===== src/rtl/prom_fetch.sv =====
// Instruction fetch stage: owns the PC, drives the combinational program ROM and
// buffers {pc, word} pairs in a 2-entry FIFO toward the decoder via valid/ready.
module prom_fetch #(
    parameter int                ADDR_W   = 16,
    parameter int                DATA_W   = 32,
    parameter logic [ADDR_W-1:0] RESET_PC = '0
) (
    input  logic              CLK,
    input  logic              RST,
    input  logic              run,
    output logic [ADDR_W-1:0] rom_addr,
    input  logic [DATA_W-1:0] rom_data,
    input  logic              branch_valid,
    input  logic [ADDR_W-1:0] branch_target,
    output logic              instr_valid,
    input  logic              instr_ready,
    output logic [DATA_W-1:0] instr_data,
    output logic [ADDR_W-1:0] instr_pc,
    output logic [1:0]        level
);

    logic [ADDR_W-1:0] r_pc;
    logic [1:0]        r_level;
    logic [DATA_W-1:0] r_word [2];
    logic [ADDR_W-1:0] r_tag  [2];

    logic w_pop;
    logic w_push;

    assign w_pop    = (r_level != 2'd0) && instr_ready;
    assign w_push   = run && !branch_valid && ((r_level != 2'd2) || w_pop);
    assign rom_addr = r_pc;

    // Slot 0 is always the head; slot 1 only holds a word when level is 2.
    always_ff @(posedge CLK) begin
        if (RST) begin
            r_pc     <= RESET_PC;
            r_level  <= 2'd0;
            r_word[0] <= '0;
            r_word[1] <= '0;
            r_tag[0]  <= '0;
            r_tag[1]  <= '0;
        end else if (branch_valid) begin
            r_pc    <= branch_target;
            r_level <= 2'd0;
        end else begin
            if (w_push) begin
                r_pc <= r_pc + ADDR_W'(1);
            end
            case ({w_push, w_pop})
                2'b11: begin
                    if (r_level == 2'd2) begin
                        r_word[0] <= r_word[1];
                        r_tag[0]  <= r_tag[1];
                        r_word[1] <= rom_data;
                        r_tag[1]  <= r_pc;
                    end else begin
                        r_word[0] <= rom_data;
                        r_tag[0]  <= r_pc;
                    end
                end
                2'b01: begin
                    r_word[0] <= r_word[1];
                    r_tag[0]  <= r_tag[1];
                    r_level   <= r_level - 2'd1;
                end
                2'b10: begin
                    if (r_level == 2'd0) begin
                        r_word[0] <= rom_data;
                        r_tag[0]  <= r_pc;
                    end else begin
                        r_word[1] <= rom_data;
                        r_tag[1]  <= r_pc;
                    end
                    r_level <= r_level + 2'd1;
                end
                default: ;
            endcase
        end
    end

    assign instr_valid = (r_level != 2'd0);
    assign instr_data  = r_word[0];
    assign instr_pc    = r_tag[0];
    assign level       = r_level;

endmodule


===== config.mk =====
export PLATFORM = ihp-sg13g2
export DESIGN_NAME = prom_fetch
export DESIGN_NICKNAME = d
export VERILOG_FILES = /design/src/rtl/prom_fetch.sv
export SDC_FILE = /design/constraint.sdc
export NUM_CORES = 1
export LEC_CHECK = 0
export BUFFER_PORTS_ARGS = -buffer_cell sg13g2_buf_4
export CAP_MARGIN = 40
export CORE_MARGIN = 25
export CORE_UTILIZATION = 59
export CTS_CLUSTER_DIAMETER = 80
export DETAILED_ROUTE_END_ITERATION = 7
export PLACE_DENSITY = 0.91
export SYNTH_ARGS = -nofsm -noshare
export SYNTH_HDL_FRONTEND = slang
export SYNTH_SLANG_ARGS = --single-unit
export TNS_END_PERCENT = 30

===== constraint.sdc =====
create_clock -name CLK -period 1.58 [get_ports CLK]
set_input_delay 0.158 -clock CLK [delete_from_list [all_inputs] [get_ports CLK]]
set_output_delay 0.158 -clock CLK [all_outputs]
set_load 0.1 [all_outputs]

==> flow_summary.toml, run 1 <==
[sta]
setup_tns_ns = 0
finalMaxSlewViolations = 0
worstMarginPinSlew_ns = 0.239
finalClockSkew_ns = 0.00949
setup_violations = 0
rsz0062_at_grt = "false"
max_freq_mhz = 707
drv_fanout = 1
relSlewSlack = 0.905
period_needed_ns = 1.41
hold_violations = 0
period_share = 0.895

[run_status]
status = "complete, but fails checks"
violations = "max-fanout violations"

[power]
power_leakage_nw = 284
ir_worst_vdd_v = 0.0110
p_per_area_nw_per_um2 = 530

[route]
wire_per_inst_um = 26.9
drt_iter0_drc = 420
vias = 5005
routed_wl_um = 23300
first_pass_iters = 6
detail-route-antenna-nets = 0
drc = 0
viasPerCell = 5.78

[yosys]
ys_ff_latch = 114
avgSynthCellArea_um2 = 17.7
synth_xor_area_frac = 0.0235
synth_mux_area_frac = 0.00551
ys_seq_area_frac = 0.565
yosysUniqueCellTypes = 31
ys_warn_count = 1
synth_area_leader_cell = "dfrbpq_1"
synth_top_area_frac = 0.565
synth-simple-area-share = 0.0764
synthesis.area_um2 = 9880
ys_top_cells_by_area = "dfrbpq_1 57%, a22oi_1 11%, o21ai_1 5.8%"
synth_cells = 559
synth_compound_area_frac = 0.189
synth_comb_area_leader = "compound AO/OA/AOI/OAI gates"

[place]
hpwl_um = 16000
gp_congestion = 0.530
port_buffers = 119
postPlaceCellArea_um2 = 11800

[cts]
cts_setup_buffers = 0
cts.path.max_buffers = 3
cts_root_buf = "buf_4"
cts_sinks = 114
clk_pin_slew_worst_paths_ns = 0.04
clk_latency_ns = 0.42
htreeDepth = 5
cts_inserted_buffers = 49
tritoncts = "done"

[worst_setup_path]
cp_slowest_cell = "buf_1"
crit_path_max_fanout = 8
arrival_ns = 1.69
cp_cell_sequence = "buf_1, nor2b_2, a21oi_1, buf_1, nand3_1, xor2_1, a21oi_1"
r2r-start = "level[0]"
r2r_end = "rom_addr[8]"
rr_worst_depth = 7
cpPeakStageDelay_ns = 0.21
setup.worst_path.start_class = "flop"
r2r_setup_slack_ns = 0.17
endpoint_kind = "flop"
worst-setup-path-type = "flop to flop"
worstPathRequired_ns = 1.86

[cells_and_area]
nFillCells = 522
utilization = 0.847
synthToLayoutAreaGrowth_pct = 37.5
antenna-diode-count = 0
num-nets-final = 906
layout-drive-gt1-share = 0.210
fin_area_um2 = 13600

[grt]
grt_overflow_total = 0
grt_max_degree = 17
grt_pass1_vias = 5067
track_usage = 0.0986
grt_pass1_wl_um = 35600
antenna_found_initial = 0

[min_path]
worstHoldEndpoint = "level[1]"
worstHoldStart = "instr_ready"
holdCritPathClass = "input port to flop"
hold_depth = 4

[floorplan]
pin_count = 120
die_h_um = 179
coreArea_um2 = 16000
die_w_um = 179
rows = 33
nWellTaps = 0
initial_core_util = 0.616
die_area_um2 = 32200

[run]
drv_cap = 0
report_power, final:
group          total, W  internal [W]  switching, W
registers       0.00405       0.00399     0.0000540
logic          0.000709      0.000258      0.000451
clock network   0.00245       0.00153      0.000918
metal layers:
metal / global-route usage / wire length (um) / vias to the layer above
Metal2: 0.266 / 12700 / 2303
Metal1: - / - / 2469
Metal4: 0.00596 / 1370 / 2
Metal3: 0.138 / 9240 / 231
Metal5: 0 / 4 / -
metrics by stage:
step / setup slack (ns) / hold WS [ns] / power [W] / cells
5_1_grt: 0.0449 / 0.0190 / 0.00744 / 866
4_1_cts: 0.216 / 0.0242 / 0.00720 / 866
2_1_floorplan: 0.0667 / 0.260 / 0.00451 / 672
6_report: 0.166 / 0.0473 / 0.00721 / 866
3_3_place_gp: 0.277 / 0.274 / 0.00468 / 752
3_5_place_dp: 0.229 / 0.279 / 0.00469 / 752
sequential cells by signal, indices dropped and copies added (netlist names):
name,count
level,2
r_tag,32
r_word,64
rom_addr,16
Yosys cell counts:
| library cell | count |
|---|---|
| a21oi_1 | 22 |
| nand2_1 | 57 |
| nor4_2 | 1 |
| nor2_1 | 2 |
| xor2_1 | 10 |
| xnor2_1 | 6 |
| or2_1 | 1 |
| nor3_1 | 3 |
| nand3_1 | 5 |
| nor4_1 | 2 |
| a22oi_1 | 96 |
| inv_2 | 1 |
| buf_1 | 55 |
| nor2b_2 | 1 |
| nor2b_1 | 1 |
| and4_1 | 2 |
| inv_1 | 53 |
| and2_1 | 3 |
| o21ai_1 | 63 |
| tiehi | 1 |
| dfrbpq_1 | 114 |
| nand3b_1 | 1 |
| buf_2 | 13 |
| nand4_1 | 7 |
| nand2b_1 | 1 |
| and3_1 | 2 |
| buf_4 | 13 |
| a21o_1 | 2 |
| buf_8 | 16 |
| mux2_1 | 3 |
| a21oi_2 | 2 |
how the worst max path moves through the flow:
stage                     slack [ns]             to  cells after the start         from
final                           0.17    rom_addr[8]                      7     level[0]
after global routing            0.04    rom_addr[8]                      6  rom_addr[0]
after CTS                       0.22   r_tag[0][27]                      8     level[0]
after detailed placement        0.23   r_tag[0][14]                      8  instr_ready
after global placement          0.28  r_word[0][14]                      7     level[1]
after floorplan                 0.07   rom_addr[14]                      7  rom_addr[5]
cell type report:
type | count | area, um^2 | area share
inverter | 54 | 296 | 0.0218
clock inverter | 14 | 76.2 | 0.00561
sequential | 114 | 5590 | 0.411
clock buffer | 50 | 864 | 0.0636
tie | 114 | 827 | 0.0609
multi-input combinational | 293 | 2910 | 0.214
timing repair buffer | 227 | 3020 | 0.223
critical path, delay by kind of cell, from the launching register on:
family | cells | cell delay [ns]
AO/OA/AOI/OAI | 2 | 0.30
flip-flops | 1 | 0.19
AND/OR/NAND/NOR | 2 | 0.27
XOR/XNOR | 1 | 0.14
buffers and inverters | 2 | 0.37
repair_timing:
action	CTS	global route
endpoints found under the hold margin	81	0
hold buffers	50	0
gates resized for setup	0	0
layout by cell type, fill, tap and decap left out:
cell             n
nor2_1           2
buf_1           53
nand3b_1         1
nor2b_1          1
o21ai_1         63
buf_2            2
dfrbpq_1       112
and3_1           2
nor2b_2          1
nor4_2           1
or2_2            1
a21oi_1         22
xor2_1          10
and2_1           3
nand4_1          7
nand3_1          5
inv_1           67
nand2b_1         1
buf_4          153
xnor2_1          6
a21oi_2          2
tiehi          114
nand2_1         57
a22oi_1         96
nor3_1           3
nor4_1           2
buf_8           19
mux2_1           3
dfrbpq_2         2
and4_1           2
a21o_1           2
dlygate4sd3_1   50
inv_2            1
cell families (layout without fill, tap and decap cells):
kind of cell           count (synthesis)  count (layout)
XOR/XNOR                              16              16
flip-flops                           114             114
multiplexers                           3               3
buffers and inverters                151             345
AND/OR/NAND/NOR                       89              89
other                                  1             114
AO/OA/AOI/OAI                        185             185
Note: power is estimated with default switching activity, not from simulation.
==> inputs of run 2 (changes only) <==
--- a/config.mk
+++ b/config.mk
@@ -8,10 +8,11 @@
 export BUFFER_PORTS_ARGS = -buffer_cell sg13g2_buf_4
 export CAP_MARGIN = 40
 export CORE_MARGIN = 25
-export CORE_UTILIZATION = 59
+export CORE_UTILIZATION = 61
+export CTS_BUF_LIST = sg13g2_buf_4 sg13g2_buf_8
 export CTS_CLUSTER_DIAMETER = 80
 export DETAILED_ROUTE_END_ITERATION = 7
-export PLACE_DENSITY = 0.91
+export PLACE_DENSITY = 0.93
 export SYNTH_ARGS = -nofsm -noshare
 export SYNTH_HDL_FRONTEND = slang
 export SYNTH_SLANG_ARGS = --single-unit
==> run 2 against run 1 <==
Net effect:
- the flow still finishes with violations (max-fanout violations)
- die area is 2.4% lower
- count of clock-buffer cells in the layout is 1 lower
- largest cell class unchanged
- sequential share of layout area is 0.066 points higher
- worst hold slack better by 0.0088 ns
- via count is 0.68% higher
- sequential power hardly changed
==> flow_summary.toml, run 2 (same netlist as run 1, synthesis figures left out) <==
[cts]
cts_setup_buffers = 0
cts_inserted_buffers = 49
cts_root_buf = "buf_4"
clk_pin_slew_worst_paths_ns = 0.04
cts_sinks = 114
cts_hold_buf = 50
postCtsResizedCells = 0
tritoncts = "done"
clk_latency_ns = 0.42
htreeDepth = 5
cts.path.max_buffers = 3

[sta]
setup_tns_ns = 0
period_needed_ns = 1.44
drv_fanout = 1
setup_ws_ns = 0.143
worstMarginPinSlew_ns = 0.219
relSlewSlack = 0.913
holdWs_ns = 0.0561
hold_violations = 0
period_share = 0.909
setup_violations = 0
finalMaxSlewViolations = 0
max_freq_mhz = 696
rsz0062_at_grt = "false"
finalClockSkew_ns = 0.0104

[cells_and_area]
num-nets-final = 907
layout.cells.non_filler = 866
layout-drive-gt1-share = 0.209
synthToLayoutAreaGrowth_pct = 37.3
nFillCells = 477
final_common_cell = "buf_4"
regMostFlops = "r_word"
antenna-diode-count = 0
largest_register_ffs = 64
most-common-layout-cells = "152 x buf_4, 114 x tiehi, 112 x dfrbpq_1"
utilization = 0.858

[grt]
track_usage = 0.101
grt_overflow_total = 0
grt_max_degree = 17
grt_pass1_wl_um = 35900
antenna_found_initial = 0
grt_pass1_vias = 5063

[power]
p_per_area_nw_per_um2 = 530
power_leakage_nw = 271
ir_worst_vdd_v = 0.0167

[worst_setup_path]
r2r-start = "level[0]"
cp_num_buf_inv = 4
crit_top_cell = "buf_1"
r2r_setup_slack_ns = 0.14
cpPeakStageDelay_ns = 0.22
crit_path_max_fanout = 8
crit_family = "buffers and inverters"
startpoint = "level[0]"
setup.worst_path.start_class = "flop"
worstPathRequired_ns = 1.88
worst-setup-path-type = "flop to flop"
cp_slowest_cell = "and2_1"
endpoint_kind = "flop"
arrival_ns = 1.73
cp_cell_sequence = "buf_1, nand3b_1, a21oi_1, and2_1, buf_1, buf_1, a22oi_1, inv_1"

[min_path]
worstHoldStart = "instr_ready"
holdCritPathClass = "input port to flop"

[place]
place_ws_ns = 0.207
port_buffers = 119
gp_congestion = 0.567
hpwl_um = 16000
dp_cells = 753

[route]
wire_per_inst_um = 27.0
viasPerCell = 5.82
routed_wl_um = 23400
drt_iter0_drc = 353
drc = 0
vias = 5039
detail-route-antenna-nets = 0
first_pass_iters = 4

[floorplan]
initial_core_util = 0.625
rows = 33
die_w_um = 177
pin_count = 120
coreArea_um2 = 15800
die_area_um2 = 31400
nWellTaps = 0
die_h_um = 177

[run]
drv_cap = 0

[run_status]
violations = "max-fanout violations"
status = "complete, but fails checks"
[run 2: power by group]
part	internal [W]	switching, W
Clock	0.00153	0.000914
Combinational	0.000254	0.000452
Sequential	0.00399	0.0000519
Total	0.00577	0.00142
[run 2: path summary, 6_finish.rpt]
check | endpoint | depth (start not counted)
worst max register to register | r_tag[0][22] | 8
worst min register to register | r_word[0][3] | 2
worst max-delay path | r_tag[0][22] | 8
worst min-delay path | level[1] | 4
[run 2: cell type report]
class	count	area [um^2]	share of cell area
sequential	114	5590	0.412
timing repair buffer	228	3010	0.222
multi-input combinational	293	2910	0.215
clock buffer	49	856	0.0631
tie	114	827	0.0610
inverter	54	296	0.0218
clock inverter	14	76.2	0.00562
[run 2: metrics by stage]
stage / cell area, um^2 / power, W
after floorplan: 10700 / 0.00451
after CTS: 13600 / 0.00717
after detailed placement: 11800 / 0.00469
after global placement: 11800 / 0.00467
after global routing: 13600 / 0.00740
final: 13600 / 0.00719
[run 2: metal layers]
metal   share of wire  global-route usage  wire length [um]  vias to the layer above
Metal5        0.00047                   0                11                        -
Metal4          0.054             0.00357              1270                        2
Metal3           0.38               0.136              8920                      219
Metal2           0.56               0.280             13200                     2355
Metal1              -                   -                 -                     2463
[run 2: tightest hold or removal path, delay by kind of cell]
kind            cells  cell delay [ns]
compound gates      1             0.10
buf+inv             1             0.09
simple gates        2             0.10
==> inputs of run 3 (changes only) <==
--- a/config.mk
+++ b/config.mk
@@ -13,6 +13,8 @@
 export CTS_CLUSTER_DIAMETER = 80
 export DETAILED_ROUTE_END_ITERATION = 7
 export PLACE_DENSITY = 0.93
+export REMOVE_ABC_BUFFERS = 1
+export SLEW_MARGIN = 40
 export SYNTH_ARGS = -nofsm -noshare
 export SYNTH_HDL_FRONTEND = slang
 export SYNTH_SLANG_ARGS = --single-unit
==> run 3 against run 2 <==
Net effect:
- critical path type unchanged
- final area is 0.92% higher
- fmax down 1.6%
- setup slack worse by 0.024 ns
- the run still ends with max-fanout violations unresolved
- sequential share of layout area is 0.40 points lower
- highest routed layer unchanged
- wire length grew 2.6%
- clock skew rose by 0.0015 ns
- sequential cell count unchanged
==> flow_summary.toml, run 3 (same netlist as run 1, synthesis figures left out) <==
[sta]
rsz0062_at_grt = "false"
period_share = 0.924
finalClockSkew_ns = 0.0119
setup_violations = 0
hold_violations = 0
worstMarginPinSlew_ns = 0.227
period_needed_ns = 1.46
max_freq_mhz = 685
finalMaxSlewViolations = 0
drv_fanout = 1
holdWs_ns = 0.0663
relSlewSlack = 0.909
setup_tns_ns = 0

[cells_and_area]
final_common_cell = "buf_4"
synthToLayoutAreaGrowth_pct = 38.6
num-nets-final = 918
largest_register_ffs = 64
most-common-layout-cells = "152 x buf_4, 114 x dfrbpq_1, 114 x tiehi"
nFillCells = 482
layout-drive-gt1-share = 0.209
antenna-diode-count = 0
utilization = 0.866
regMostFlops = "r_word"

[route]
wl_metal4_um = 1210
drc = 0
routed.top_layer = "Metal5"
vias = 5093
viasPerCell = 5.81
wl_metal2_um = 13000
wl_metal3_um = 9800
detail-route-antenna-nets = 0
first_pass_iters = 4
routed_wl_um = 24000
wire_per_inst_um = 27.4
drt_iter0_drc = 300

[cts]
cts_sinks = 114
clk_pin_slew_worst_paths_ns = 0.03
htreeDepth = 5
cts_inserted_buffers = 49
cts_root_buf = "buf_4"
cts.path.max_buffers = 3
clk_latency_ns = 0.43
tritoncts = "done"

[worst_setup_path]
crit_top_cell = "buf_1"
cp_cell_sequence = "buf_1, nor2b_2, nor4_2, buf_1, buf_1, a22oi_1, o21ai_1"
arrival_ns = 1.75
setup.worst_path.start_class = "flop"
worst-setup-path-type = "flop to flop"
worstPathRequired_ns = 1.87
cp_slowest_cell = "nor4_2"
endpoint_kind = "flop"
cpPeakStageDelay_ns = 0.23
crit_path_max_fanout = 8

[floorplan]
rows = 33
coreArea_um2 = 15800
die_w_um = 177
die_area_um2 = 31400
nWellTaps = 0
initial_core_util = 0.625
pin_count = 120
die_h_um = 177

[grt]
grt_max_degree = 17
track_usage = 0.103
grt_pass1_wl_um = 36600
grt_pass1_vias = 5060
grt_overflow_total = 0
antenna_found_initial = 0

[place]
gp_congestion = 0.580
hpwl_um = 16300
port_buffers = 119

[power]
power_leakage_nw = 262
ir_worst_vdd_v = 0.0116
p_per_area_nw_per_um2 = 528

[run_status]
violations = "max-fanout violations"
status = "complete, but fails checks"

[run]
drv_cap = 0

[min_path]
holdCritPathClass = "input port to flop"
## run 3: where the power goes
part | internal (W) | switching, W | total, W
combinational | 0.000264 | 0.000455 | 0.000719
sequential | 0.00399 | 0.0000522 | 0.00404
clock | 0.00153 | 0.000945 | 0.00247
total | 0.00578 | 0.00145 | 0.00724
## run 3: per-stage QoR
stage	total power [W]	worst slack, ns	cell area, um^2	instances
after global placement	0.00468	0.241	11900	759
after CTS	0.00721	0.130	13700	875
after detailed placement	0.00470	0.144	11900	759
after global routing	0.00746	0.0140	13700	877
after floorplan	0.00443	-1.04	9620	575
final	0.00724	0.120	13700	877
## run 3: worst max-delay path, delay by kind of cell, from the launching register on
kind	cells	cell delay (ns)
AOI/OAI and AO/OA	2	0.22
buffers and inverters	3	0.59
DFF	1	0.18
and+or+nand+nor	2	0.33
## run 3: worst paths after layout
path / from / end / slack [ns] / depth (start not counted)
worst max register to register: level[0] / r_word[0][25] / 0.12 / 7
worst min register to register: r_tag[0][5] / r_tag[0][5] / 0.29 / 2
worst min-delay path: run / level[0] / 0.07 / 4
worst max-delay path: level[0] / r_word[0][25] / 0.12 / 7
## run 3: layout make-up
class,count,area (um^2),share of cell area
clock buffers,49,856,0.0625
clock inverters,14,76.2,0.00557
inverters,54,296,0.0216
multi-input cells,293,2910,0.213
flip-flops and latches,114,5580,0.408
tie cells,114,827,0.0604
repair buffers,239,3140,0.229
## run 3: what timing repair did
action,CTS,global route
endpoints found under the setup margin,0,1
hold buffers,53,0
resized for setup,0,0
setup buffers,0,2
hold endpoints to repair,82,0
## run 3: metal layers
metal / track usage / vias up
Metal2: 0.278 / 2363
Metal5: 0 / -
Metal3: 0.147 / 234
Metal1: - / 2493
Metal4: 0.00372 / 3
